<file path="config.mk">
export PLATFORM = ihp-sg13g2
export DESIGN_NAME = branch_condition_predictor
export DESIGN_NICKNAME = d
export VERILOG_FILES = /design/src/rtl/branch_condition_predictor.sv
export SDC_FILE = /design/constraint.sdc
export NUM_CORES = 1
export LEC_CHECK = 0
export BUFFER_PORTS_ARGS = -buffer_cell sg13g2_buf_4
export CAP_MARGIN = 15
export CORE_ASPECT_RATIO = 0.7
export CORE_UTILIZATION = 50
export CTS_BUF_LIST = sg13g2_buf_4 sg13g2_buf_8 sg13g2_buf_16
export CTS_CLUSTER_DIAMETER = 150
export DETAILED_ROUTE_END_ITERATION = 7
export PLACE_DENSITY = 0.75
export SLEW_MARGIN = 20
export SYNTH_ARGS = -nofsm -noshare
export SYNTH_HDL_FRONTEND = slang
export SYNTH_SLANG_ARGS = --single-unit
export TNS_END_PERCENT = 30
</file>
<file path="constraint.sdc">
create_clock -name clk -period 6.8 [get_ports clk]
set_clock_uncertainty 0.2 [all_clocks]
set_input_delay 1.36 -clock clk [delete_from_list [all_inputs] [get_ports clk]]
set_output_delay 1.36 -clock clk [all_outputs]
set_load 0.01 [all_outputs]
</file>
<file path="src/rtl/branch_condition_predictor.sv">
// Branch condition resolution plus a PC-indexed table of saturating counters.
// The ID stage resolves the branch condition and trains the table. The IF stage
// reads a prediction combinationally from the same table. Two saturating
// statistics counters track resolved branches and mispredicts.
module branch_condition_predictor #(
  parameter int ISA_WIDTH       = 32,
  parameter int COND_TYPE_WIDTH = 3,
  parameter int BHT_DEPTH       = 64,
  parameter int CNT_WIDTH       = 2,
  parameter int STAT_WIDTH      = 16
) (
  input  logic                       clk,
  input  logic                       rst,
  input  logic [ISA_WIDTH-1:0]       if_pc,
  output logic                       if_predict_taken,
  input  logic                       id_valid,
  input  logic                       id_stall,
  input  logic [ISA_WIDTH-1:0]       id_pc,
  input  logic [COND_TYPE_WIDTH-1:0] condition_type,
  input  logic [ISA_WIDTH-1:0]       read_data_1,
  input  logic [ISA_WIDTH-1:0]       read_data_2,
  input  logic                       id_predicted_taken,
  output logic                       condition_satisfied,
  output logic                       mispredict,
  output logic [STAT_WIDTH-1:0]      branch_count,
  output logic [STAT_WIDTH-1:0]      mispredict_count
);

  localparam int IDX_W = $clog2(BHT_DEPTH);

  localparam logic [COND_TYPE_WIDTH-1:0] COND_NONE = COND_TYPE_WIDTH'(0);
  localparam logic [COND_TYPE_WIDTH-1:0] COND_BEQ  = COND_TYPE_WIDTH'(1);
  localparam logic [COND_TYPE_WIDTH-1:0] COND_BNQ  = COND_TYPE_WIDTH'(2);
  localparam logic [COND_TYPE_WIDTH-1:0] COND_BLT  = COND_TYPE_WIDTH'(3);
  localparam logic [COND_TYPE_WIDTH-1:0] COND_BGE  = COND_TYPE_WIDTH'(4);
  localparam logic [COND_TYPE_WIDTH-1:0] COND_BLTU = COND_TYPE_WIDTH'(5);
  localparam logic [COND_TYPE_WIDTH-1:0] COND_BGEU = COND_TYPE_WIDTH'(6);
  localparam logic [COND_TYPE_WIDTH-1:0] COND_BLEZ = COND_TYPE_WIDTH'(7);

  // Weakly not-taken: MSB clear, all lower bits set.
  localparam logic [CNT_WIDTH-1:0]  CNT_INIT  = CNT_WIDTH'((1 << (CNT_WIDTH - 1)) - 1);
  localparam logic [CNT_WIDTH-1:0]  CNT_MAX   = {CNT_WIDTH{1'b1}};
  localparam logic [CNT_WIDTH-1:0]  CNT_ZERO  = {CNT_WIDTH{1'b0}};
  localparam logic [CNT_WIDTH-1:0]  CNT_ONE   = CNT_WIDTH'(1);
  localparam logic [STAT_WIDTH-1:0] STAT_MAX  = {STAT_WIDTH{1'b1}};
  localparam logic [STAT_WIDTH-1:0] STAT_ZERO = {STAT_WIDTH{1'b0}};
  localparam logic [STAT_WIDTH-1:0] STAT_ONE  = STAT_WIDTH'(1);

  logic [CNT_WIDTH-1:0]  r_bht [BHT_DEPTH];
  logic [STAT_WIDTH-1:0] r_branch_count;
  logic [STAT_WIDTH-1:0] r_mispredict_count;

  logic [IDX_W-1:0]      w_if_idx;
  logic [IDX_W-1:0]      w_id_idx;
  logic                  w_cond_sat;
  logic                  w_resolve;
  logic                  w_mispredict;
  logic [CNT_WIDTH-1:0]  w_cnt_cur;
  logic [CNT_WIDTH-1:0]  w_cnt_next;
  logic                  w_unused_pc_bits;

  // Word-aligned PCs: drop the byte offset, keep log2(depth) bits.
  assign w_if_idx = if_pc[2 +: IDX_W];
  assign w_id_idx = id_pc[2 +: IDX_W];

  // Only the index bits of the PCs select an entry; the rest alias.
  assign w_unused_pc_bits = ^{if_pc, id_pc};

  // Evaluate the branch condition for the ID instruction.
  always_comb begin
    w_cond_sat = 1'b0;
    case (condition_type)
      COND_BEQ:  w_cond_sat = (read_data_1 == read_data_2);
      COND_BNQ:  w_cond_sat = (read_data_1 != read_data_2);
      COND_BLT:  w_cond_sat = ($signed(read_data_1) <  $signed(read_data_2));
      COND_BGE:  w_cond_sat = ($signed(read_data_1) >= $signed(read_data_2));
      COND_BLTU: w_cond_sat = (read_data_1 <  read_data_2);
      COND_BGEU: w_cond_sat = (read_data_1 >= read_data_2);
      COND_BLEZ: w_cond_sat = read_data_1[ISA_WIDTH-1] | (read_data_1 == {ISA_WIDTH{1'b0}});
      default:   w_cond_sat = 1'b0;
    endcase
  end

  assign w_resolve    = id_valid & ~id_stall & (condition_type != COND_NONE);
  assign w_mispredict = w_resolve & (w_cond_sat ^ id_predicted_taken);

  assign condition_satisfied = w_cond_sat;
  assign mispredict          = w_mispredict;
  assign if_predict_taken    = r_bht[w_if_idx][CNT_WIDTH-1];
  assign branch_count        = r_branch_count;
  assign mispredict_count    = r_mispredict_count;

  // Saturating step of the counter addressed by the ID instruction.
  always_comb begin
    w_cnt_cur  = r_bht[w_id_idx];
    w_cnt_next = w_cnt_cur;
    if (w_cond_sat) begin
      if (w_cnt_cur != CNT_MAX) begin
        w_cnt_next = w_cnt_cur + CNT_ONE;
      end else begin
        w_cnt_next = w_cnt_cur;
      end
    end else begin
      if (w_cnt_cur != CNT_ZERO) begin
        w_cnt_next = w_cnt_cur - CNT_ONE;
      end else begin
        w_cnt_next = w_cnt_cur;
      end
    end
  end

  // Prediction table: reset to weakly not-taken, trained on resolve events.
  always_ff @(posedge clk or posedge rst) begin
    if (rst) begin
      for (int i = 0; i < BHT_DEPTH; i++) begin
        r_bht[i] <= CNT_INIT;
      end
    end else if (w_resolve) begin
      r_bht[w_id_idx] <= w_cnt_next;
    end
  end

  // Saturating statistics of resolved branches and mispredicts.
  always_ff @(posedge clk or posedge rst) begin
    if (rst) begin
      r_branch_count     <= STAT_ZERO;
      r_mispredict_count <= STAT_ZERO;
    end else begin
      if (w_resolve && (r_branch_count != STAT_MAX)) begin
        r_branch_count <= r_branch_count + STAT_ONE;
      end
      if (w_mispredict && (r_mispredict_count != STAT_MAX)) begin
        r_mispredict_count <= r_mispredict_count + STAT_ONE;
      end
    end
  end

endmodule

</file>
# ---- Word level (Yosys, flattened, before mapping)
# Cells that the tools add are included.
dict set report word_totals {
  ff_bits 160
  out_inout_bits 35
  input_bits 136
  wordCells 116
}
dict set report classes {
  n_eq_ne 12
  bitwise 8
  addsub 4
  order_cmp 7
  muxes 13
  n_reduce_logical 6
}
# operator n
set op_table {}
lappend op_table {{128-bit bitwise mux} 1}
lappend op_table {{32-bit >= comparator} 2}
lappend op_table {{32-bit less-than comparator} 2}
lappend op_table {{16-bit by 1-bit adder with 16-bit output (second input constant)} 2}
lappend op_table {{32-bit equality test} 1}
lappend op_table {{32-bit zero test} 1}
lappend op_table {{16-bit inequality test (second input constant)} 2}
lappend op_table {{32-bit inequality test} 1}
lappend op_table {{2-bit binary-select mux with 6-bit select} 2}
lappend op_table {{2-bit two-way mux} 8}
lappend op_table {{7-bit >= comparator (second input constant)} 2}
lappend op_table {{6-bit NOT with 7-bit output} 2}
lappend op_table {{2-bit demux with 6-bit select} 1}
lappend op_table {{3-bit equality test (second input constant)} 4}
lappend op_table {{7-bit by 1-bit less-than comparator with 1-bit output (second input constant)} 1}
lappend op_table {{1-bit one-hot mux with 7 select lines} 1}
lappend op_table {{3-bit by 2-bit equality test with 1-bit output (second input constant)} 2}
lappend op_table {{1-bit AND} 3}
lappend op_table {{3-bit by 1-bit equality test with 1-bit output (second input constant)} 1}
lappend op_table {{1-bit logical AND} 3}
lappend op_table {{3-bit nonzero test} 1}
lappend op_table {{2-bit by 1-bit adder with 2-bit output (second input constant)} 1}
lappend op_table {{2-bit inequality test (second input constant)} 1}
lappend op_table {{2-bit nonzero test} 1}
lappend op_table {{other kinds (4)} 4}

# ---- Logic depth before layout (Yosys ltp)
# Gate-level depths: netlist of run 1.
dict set report depth {
  depth_word 8
  mapped_depth 15
  depth_no_buf 11
}

# ---- Least setup slack after synthesis of run 1
# Ideal clock, no wire load.
dict set report synth_timing {
  path_type {input port to output port}
  start {input port read_data_1[27]}
  end {output port mispredict}
  cell_stages 13
  path_buffers 3
  required_ns 5.240
  setup_slack_ns 2.379
  t_arrival_ns 2.861
  cell_sequence {buf_8 xor2_1 nor4_2 and2_1 nand3_1 nor4_2 a221oi_1 and4_1 nor4_2 buf_8 buf_4 xnor2_1 nor2_1}
}
dict set report synth_via {
  elab_chain_cells 5
  elab_cells_between_ends 11
  classes_between {order compare (4); eq/ne (2); mux (1); bitwise (3); reduce/logical (1)}
}
# item line
set synth_rtl {}
lappend synth_rtl {{from (decl)} 20} ;# input logic [ISA_WIDTH-1:0] read_data_1,
lappend synth_rtl {{branches (longest 2 deep; another with 32-bit >= comparator)} n/a}
lappend synth_rtl {{1-bit one-hot mux with 7 select lines *} 72} ;# case (condition_type)
lappend synth_rtl {{1-bit bitwise XOR *} 85} ;# assign w_mispredict = w_resolve & (w_cond_sat ^ id_predicted_taken);
lappend synth_rtl {{1-bit AND *} 85}
lappend synth_rtl {{to (decl)} 24} ;# output logic mispredict,
# Every way passes the cells marked *.

# ---- Worst setup path in the final report of run 1
dict set report layout_timing {
  start {input port read_data_1[22]}
  end {output port mispredict}
}
# The elaborated chain is that of the path after synthesis.

==> results of run 1 <==
[area by class of cell]
type,count,area (um2)
flip-flops and latches,160,7840
repair buffers,200,2310
clock buffers,49,1500
multi-input cells,721,9370
inverters,34,191
fillers,1752,14000
[per-layer routing]
layer	global-route usage, %	part of all wire [%]	wire, um
Metal3	16.8	48	17700
Metal4	0.105	2.6	978
Metal2	22.9	50	18500
Metal5	0	0.16	60
[cells in the final DEF (no fill, tap or decap), drive strengths merged]
master and instances:
buf 249, dfrbpq 160, mux2 156, nand2 84, nor2 56, nand2b 46
nor2b 44, o21ai 42, xnor2 40, inv 34, mux4 33, nand3 30
nand4 25, a21oi 24, a221oi 22, nor4 20, and2 19, a22oi 15
nor3 14, xor2 13, and4 11, a21o 10, nand3b 7, or2 3
and3 3, or4 3, or3 1
[flip-flops by register name, indices dropped and copies added (netlist names)]
signal	count
branch_count	16
mispredict_count	16
r_bht	128
[per-stage QoR]
| stage | setup slack [ns] | hold WS, ns |
|---|---|---|
| detailed placement | 1.86 | 0.0876 |
| global placement | 1.86 | 0.0835 |
| floorplan | 2.31 | 0.0898 |
| CTS | 1.84 | 0.0962 |
| finish | 1.88 | 0.0934 |
| global route | 1.65 | 0.105 |
[power by group through the flow]
stage / sequential, mW / clock, mW / combinational [mW]
after floorplan: 1.47 / 0 / 0.221
after global placement: 1.47 / 0 / 0.326
after detailed placement: 1.48 / 0 / 0.332
after CTS: 1.47 / 1.01 / 0.335
after global routing: 1.47 / 1.05 / 0.364
final: 1.47 / 1.01 / 0.335
[cells in the mapped netlist]
| cell type | n |
|---|---|
| sg13g2_buf_4 | 11 |
| sg13g2_or2_1 | 3 |
| sg13g2_and3_1 | 3 |
| sg13g2_buf_8 | 9 |
| sg13g2_or4_1 | 3 |
| sg13g2_nor4_2 | 3 |
| sg13g2_nand3_1 | 30 |
| sg13g2_mux4_1 | 33 |
| sg13g2_nand4_1 | 25 |
| sg13g2_o21ai_1 | 42 |
| sg13g2_mux2_1 | 156 |
| sg13g2_dfrbpq_1 | 160 |
| sg13g2_or3_1 | 1 |
| sg13g2_buf_1 | 29 |
| sg13g2_buf_2 | 16 |
| sg13g2_a21oi_1 | 24 |
| sg13g2_a221oi_1 | 22 |
| sg13g2_inv_4 | 1 |
| sg13g2_xnor2_1 | 40 |
| sg13g2_and4_1 | 11 |
| sg13g2_and2_1 | 19 |
| sg13g2_inv_1 | 33 |
| sg13g2_nand2_1 | 84 |
| sg13g2_nand3b_1 | 7 |
| sg13g2_a21o_1 | 10 |
| sg13g2_a22oi_1 | 15 |
| sg13g2_nand2b_1 | 46 |
| sg13g2_nor3_1 | 14 |
| sg13g2_nor2b_1 | 42 |
| sg13g2_nor2b_2 | 2 |
| sg13g2_xor2_1 | 13 |
| sg13g2_nor2_1 | 56 |
| sg13g2_nor4_1 | 17 |
[worst register-to-register path, delay by kind of cell (launching register included)]
family / cells / stage delay, ns
simple gates: 8 / 1.50
mux: 1 / 0.13
buf+inv: 1 / 0.22
flops: 1 / 0.25
xor+xnor: 1 / 0.09
[logic make-up after synthesis]
kind of cell,count (synthesis)
AOI/OAI and AO/OA,113
buffers and inverters,99
muxes,189
and+or+nand+nor,366
xor gates and xnor gates,53
DFF,160
[final timing paths]
check	endpoint
worst min-delay path	branch_count[13]
worst max-delay path	mispredict
max in group asynchronous	r_bht[68]
worst min register to register	branch_count[13]
worst max register to register	mispredict_count[10]
min in group asynchronous	r_bht[122]
==> results.toml, run 1 <==
[die]
die_width_um = 263
initial_utilization_pct = 51.5
pin_count = 171
tap_cells = 0
std_cell_rows = 41
core-area_um2 = 35200
fp.dieArea_um2 = 51000
floorplan.die.height_um = 194

[routing]
route.detailed.drc = 0
drt_pre_antenna_iters = 4
drt-vias-per-instance = 6.83
drt_wl_total_um = 37300
first_iter_violations = 450
num_vias = 7953
wire_per_inst_um = 32.1
detail-route-antenna-nets = 0

[hold_path]
hold_path_depth = 1
hold_path_class = "flip-flop to flip-flop"
min_from = "branch_count[13]"

[clock_network]
clk_transition_reported_paths_ns = 0.02
worstSkewPairLatency_ns = 0.37
cts_made_buffers = 49
ctsHoldBuffers = 0
cts_tree = "done"
htree_num_levels = 5
clk_root_buffer_cell = "sg13g2_buf_8"
clkSinkCount = 160
post_cts_resize_count = 0
clock_tree.buffer_depth = 3
postCtsSetupRepairBufs = 0

[pwr]
total_power_mw = 2.81
clk_network_pwr_share_pct = 35.9
power.internal_mw = 2.29
power_frac_comb_pct = 11.9
switching_power_uw = 522
total_leakage_power_nw = 1020
ir_drop_v = 0.00155
power-per-cell-area_nw_per_um2 = 133
seq_power_share_pct = 52.1
switching_share_pct = 18.6

[worst_setup_path]
worst_setup_path_start_kind = "primary input"
cp-startpoint = "read_data_1[22]"
critPathKind = "primary input to primary output"
cp.buffers_inverters = 2
worst-endpoint-required_ns = 5.24
logic_depth_of_the_worst_path_buffers_included = 12
setup.worst_path.end_class = "primary output"
worst-r2r-setup-slack_ns = 4.27
critPathMostFrequentCell = "sg13g2_nand4_1"
slowest_delay_ns = 0.33
rr_worst_depth = 11
crit_chain = "buf_4 -> xnor2_1 -> nand4_1 -> nor3_1 -> and2_1 -> nand4_1 -> nand4_1 -> mux2_1 -> nor4_2 -> xnor2_1 -> nor2_1 -> buf_4"
critical_path.top_delay_family = "simple AND/OR/NAND/NOR gates"
timing.critical_path.fanout_max = 4
data_arrival_time_at_the_worst_slack_endpoint_ns = 3.36
worst_r2r_startpoint = "mispredict_count[0]"
timing.critical_path.slowest_stage_cell = "sg13g2_nor3_1"

[layout]
drive_gt1_share_pct = 14.9
final_design_area_no_fill_um2 = 21200
layout-area-overhead-vs-synth_pct = 17.0
post-route-util_pct = 60.3
finish.cell_count_without_fillers = 1164
finalNetCount = 1302
num_antenna_cells = 0

[place]
place.detailed.hpwl_um = 29000
dpl.cell_count = 1115
placed_cell_area_um2 = 19700
number_of_buffers_inserted_by_port_buffering = 118
place.gp.congestion = 0.488

[flow_run]
max_cap_violations = 0

[global_routing]
grt_max_degree = 17
gr-total-overflow = 0
grt_first_pass_wirelength_um = 58200
grt_antenna_before_repair = 0
grt_pass1_vias = 8494
gr-usage-all-layers_pct = 9.78

[sta]
drv_fanout = 1
setup-violations-final = 0
finalMaxSlewViolations = 0
min_period_ns = 4.92
final.period_utilization_pct = 72.3
timing.max_slew.rel_slack_pct = 63.8
max_freq_mhz = 203
finalHoldViolCount = 0
worst_pin_slew_ns = 0.907
rsz0062_at_grt = "no"
fin_tns_setup_ns = 0

[yosys]
muxShareOfSynthArea_pct = 22.6
yosysWarnings = 1
synthDominantCellAreaShare_pct = 43.2
yosys.area_share.simple_pct = 18.2
main_combinational_cell_family_by_area_after_synthesis = "multiplexers"
synthesis.instances = 980
synth_area_per_cell_um2 = 18.5
ys_ff_latch = 160
library_cells_used_by_synthesis = 33
syn-num-nets = 1116
synth_compound_gate_area_share_pct = 6.66
synth.largest_area_cell = "sg13g2_dfrbpq_1"
summed_instance_area_of_the_synthesized_netlist_um2 = 18100
yosysSeqAreaShare_pct = 43.2
synth.top_cells.by_area = "sg13g2_dfrbpq_1 43%, sg13g2_mux2_1 16%, sg13g2_mux4_1 6.9%"
synthXorXnorAreaFrac_pct = 4.24

[outcome]
status = "complete, but fails checks"
violated_checks = "max-fanout violations"
(Power assumes the default switching activity.)
==> run 2, diff against run 1 <==
- PLACE_DENSITY: 0.75 -> 0.78
- clock period: 6.8 -> 4.4 ns (I/O delays scaled with it)
==> results.toml, run 2 (synthesized netlist as in run 1, its figures left out) <==
[routing]
num_vias = 8066
first_iter_violations = 495
detail-route-antenna-nets = 0
drt-vias-per-instance = 6.89
route.metal3.wl_um = 18500
drt_pre_antenna_iters = 5
wl_metal4_um = 1450
wire_per_inst_um = 32.6
metal2_length_um = 18200
drt_wl_total_um = 38100
route.detailed.drc = 0
highest_routing_layer_actually_used = "Metal4"

[layout]
finalNetCount = 1309
largest_register_ffs = 128
layout-area-overhead-vs-synth_pct = 17.3
top_reg_by_flops = "r_bht"
final_design_area_no_fill_um2 = 21300
num_antenna_cells = 0
layout.cells.most_common = "sg13g2_dfrbpq_1"
most-common-layout-cells = "160 x sg13g2_dfrbpq_1, 156 x sg13g2_mux2_1, 118 x sg13g2_buf_4, 86 x sg13g2_buf_1, 84 x sg13g2_nand2_1"
drive_gt1_share_pct = 15.0

[clock_network]
clk_transition_reported_paths_ns = 0.03
worstSkewPairLatency_ns = 0.37
clock_tree.buffer_depth = 3
clkSinkCount = 160
cts_tree = "done"
ctsHoldBuffers = 0
htree_num_levels = 5
cts_made_buffers = 49
postCtsSetupRepairBufs = 0
post_cts_resize_count = 0
clk_root_buffer_cell = "sg13g2_buf_8"

[die]
die_width_um = 263
tap_cells = 0
std_cell_rows = 41
initial_utilization_pct = 51.5
pin_count = 171
floorplan.die.height_um = 194
core-area_um2 = 35200
fp.dieArea_um2 = 51000

[flow_run]
max_cap_violations = 0

[pwr]
total_leakage_power_nw = 1030
ir_drop_v = 0.00245
power-per-cell-area_nw_per_um2 = 205

[sta]
finalHoldViolCount = 0
rsz0062_at_grt = "no"
setup-violations-final = 0
postLayoutSetupSlackWorst_ns = 0.675
drv_fanout = 1
final.period_utilization_pct = 84.6
worst_pin_slew_ns = 0.693
fin_tns_setup_ns = 0
min_period_ns = 3.72
timing.max_slew.rel_slack_pct = 72.3
max_freq_mhz = 268
finalMaxSlewViolations = 0

[worst_setup_path]
critPathKind = "primary input to primary output"
worst_setup_path_start_kind = "primary input"
worst-r2r-setup-slack_ns = 1.80
r2r_end = "mispredict_count[9]"
data_arrival_time_at_the_worst_slack_endpoint_ns = 2.64
worst-endpoint-required_ns = 3.32
setup.worst_path.end_class = "primary output"
worst_r2r_startpoint = "mispredict_count[3]"
timing.critical_path.fanout_max = 6
rr_worst_depth = 12

[hold_path]
hold_path_depth = 1
hold_path_class = "flip-flop to flip-flop"
whs_endpoint = "branch_count[13]"
min_from = "branch_count[13]"

[global_routing]
gr-usage-all-layers_pct = 9.98
grt_antenna_before_repair = 0
grt_pass1_vias = 8522
gr-total-overflow = 0
grt_max_degree = 17
grt_first_pass_wirelength_um = 59000

[place]
number_of_buffers_inserted_by_port_buffering = 118
place_worst_setup_slack_ns = 0.608
placed_cell_area_um2 = 19800
place.detailed.hpwl_um = 29500
place.gp.congestion = 0.517

[outcome]
violated_checks = "max-fanout violations"
status = "complete, but fails checks"
==> run 2: cell count changes in the layout (fill, tap and decap cells not counted) <==
cell	previous run	this run
sg13g2_buf_1	82	86
sg13g2_buf_2	0	3
==> run 2: worst max-delay path: stages <==
cell and delay (ns):
sg13g2_buf_4 0.08, sg13g2_xnor2_1 0.09, sg13g2_nand4_1 0.20, sg13g2_nor3_1 0.29, sg13g2_and2_1 0.15, sg13g2_nand4_1 0.15, sg13g2_nand4_1 0.11, sg13g2_mux2_1 0.18
sg13g2_nor4_2 0.14, sg13g2_buf_1 0.23, sg13g2_inv_4 0.05, sg13g2_buf_4 0.08
==> run 2: through the flow <==
step / util (%) / power [mW] / hold WS [ns] / cells
floorplan: - / 2.62 / 0.0898 / 980
global placement: 56.2 / 2.78 / 0.0839 / 1122
detailed placement: 56.2 / 2.80 / 0.0882 / 1122
CTS: 60.4 / 4.36 / 0.0953 / 1171
global route: 60.4 / 4.48 / 0.111 / 1171
finish: 60.4 / 4.36 / 0.0902 / 1171
==> run 2: power by group <==
| group | total, mW | internal, mW | switching [mW] |
|---|---|---|---|
| logic | 0.525 | 0.280 | 0.244 |
| clock network | 1.57 | 1.08 | 0.490 |
| registers | 2.27 | 2.18 | 0.0834 |
==> run 2: layout make-up <==
cell class | instances | area (um2)
clock buffers | 49 | 1500
repair buffers | 207 | 2360
fillers | 1727 | 13900
inverters | 34 | 191
flip-flops and latches | 160 | 7840
multi-input cells | 721 | 9370
==> run 2: worst max-delay path by stage <==
stage,endpoint,start,depth (start not counted),slack [ns]
2_1_floorplan,branch_count[0],rst,1,0.39
3_3_place_gp,r_bht[98],read_data_1[22],15,0.70
3_5_place_dp,r_bht[106],read_data_1[21],15,0.61
4_1_cts,condition_satisfied,read_data_1[21],12,0.67
5_1_grt,condition_satisfied,read_data_1[22],12,0.52
6_report,condition_satisfied,read_data_1[22],12,0.68
==> run 2: layer usage <==
metal	GRT usage [%]	vias up
Metal1	-	4059
Metal2	22.8	3781
Metal3	17.5	226
Metal4	0.175	0
Metal5	0	-
==> run 3, diff against run 2 <==
- PLACE_DENSITY: 0.78 -> 0.75
- clock period: 4.4 -> 3.7 ns (I/O delays scaled with it)
==> results.toml, run 3 (synthesized netlist as in run 1, its figures left out) <==
[worst_setup_path]
worst-r2r-setup-slack_ns = 1.11
worst_setup_path_start_kind = "primary input"
timing.critical_path.fanout_max = 5
worst-endpoint-required_ns = 2.76
setup.worst_path.end_class = "primary output"
critPathKind = "primary input to primary output"
worst_r2r_startpoint = "mispredict_count[0]"
rr_worst_depth = 12
r2r_end = "mispredict_count[7]"
data_arrival_time_at_the_worst_slack_endpoint_ns = 2.51

[layout]
finalNetCount = 1316
most-common-layout-cells = "160 x sg13g2_dfrbpq_1, 156 x sg13g2_mux2_1, 119 x sg13g2_buf_4, 91 x sg13g2_buf_1, 84 x sg13g2_nand2_1"
post-route-util_pct = 60.6
layout-area-overhead-vs-synth_pct = 17.7
largest_register_ffs = 128
layout.cells.most_common = "sg13g2_dfrbpq_1"
num_antenna_cells = 0
drive_gt1_share_pct = 15.2
final_design_area_no_fill_um2 = 21300
top_reg_by_flops = "r_bht"

[die]
std_cell_rows = 41
core-area_um2 = 35200
fp.dieArea_um2 = 51000
initial_utilization_pct = 51.5
die_width_um = 263
floorplan.die.height_um = 194
tap_cells = 0
pin_count = 171

[clock_network]
htree_num_levels = 5
post_cts_resize_count = 0
cts_made_buffers = 49
clk_transition_reported_paths_ns = 0.02
cts_tree = "done"
postCtsSetupRepairBufs = 0
ctsHoldBuffers = 0
clkSinkCount = 160
clock_tree.buffer_depth = 3
clk_root_buffer_cell = "sg13g2_buf_8"
worstSkewPairLatency_ns = 0.37

[sta]
final.period_utilization_pct = 93.3
rsz0062_at_grt = "no"
max_freq_mhz = 290
timing.max_slew.rel_slack_pct = 76.9
finalMaxSlewViolations = 0
drv_fanout = 1
worst_hold_slack_ns = 0.0920
setup-violations-final = 0
postLayoutSetupSlackWorst_ns = 0.247
finalHoldViolCount = 0
fin_tns_setup_ns = 0
min_period_ns = 3.45
worst_pin_slew_ns = 0.580

[global_routing]
grt_first_pass_wirelength_um = 59000
grt_max_degree = 17
grt_pass1_vias = 8584
gr-total-overflow = 0
grt_antenna_before_repair = 0
gr-usage-all-layers_pct = 9.92

[routing]
detail-route-antenna-nets = 0
drt-vias-per-instance = 6.80
num_vias = 8009
drt_pre_antenna_iters = 4
drt_wl_total_um = 38000
first_iter_violations = 353
route.detailed.drc = 0
wire_per_inst_um = 32.3

[hold_path]
min_from = "branch_count[7]"
hold_path_class = "flip-flop to flip-flop"
hold_path_depth = 1
whs_endpoint = "branch_count[7]"

[place]
place.gp.congestion = 0.490
number_of_buffers_inserted_by_port_buffering = 118
place.detailed.hpwl_um = 29600
placed_cell_area_um2 = 19800
place_worst_setup_slack_ns = 0.220

[outcome]
status = "complete, but fails checks"
violated_checks = "max-fanout violations"

[pwr]
total_leakage_power_nw = 1020
power-per-cell-area_nw_per_um2 = 243
ir_drop_v = 0.00312

[flow_run]
max_cap_violations = 0
[run 3: layout make-up]
cell class              instances  area, um2
inverters                      34        192
repair buffers                214       2420
clock buffers                  49       1500
flip-flops and latches        160       7840
multi-input cells             721       9370
fillers                      1759      13900
[run 3: worst max-delay path by stage]
stage,from,to,slack [ns],cells past startpoint
2_1_floorplan,read_data_1[27],mispredict,0.52,13
3_3_place_gp,read_data_1[22],mispredict,0.29,12
3_5_place_dp,read_data_1[21],mispredict_count[10],0.22,14
4_1_cts,read_data_1[21],condition_satisfied,0.23,12
5_1_grt,read_data_1[21],mispredict,0.06,12
6_report,read_data_1[21],condition_satisfied,0.25,12
[run 3: where the power goes]
group          internal [mW]  switching, mW  total, mW
combinational          0.334          0.291      0.625
sequential              2.60         0.0955       2.69
clock                   1.28          0.584       1.87
total                   4.21          0.971       5.18
[run 3: layer usage]
layer / wire length (um) / track usage, % / part of all wire [%]
Metal5: 12 / 0 / 0.032
Metal4: 950 / 0 / 2.5
Metal3: 18900 / 17.6 / 50
Metal2: 18200 / 22.5 / 48
[run 3: through the flow]
stage / std cells / total power, mW
6_report: 1178 / 5.18
5_1_grt: 1178 / 5.33
4_1_cts: 1178 / 5.19
3_5_place_dp: 1129 / 3.33
3_3_place_gp: 1129 / 3.31
2_1_floorplan: 980 / 3.10
[run 3: worst max-delay path, stage by stage]
cell	delay, ns
sg13g2_buf_4	0.08
sg13g2_xnor2_1	0.10
sg13g2_nand4_1	0.22
sg13g2_nor3_1	0.35
sg13g2_and4_1	0.24
sg13g2_a221oi_1	0.08
sg13g2_nand4_1	0.08
sg13g2_mux2_1	0.18
sg13g2_nor4_2	0.16
sg13g2_buf_2	0.17
sg13g2_inv_4	0.04
sg13g2_buf_4	0.07
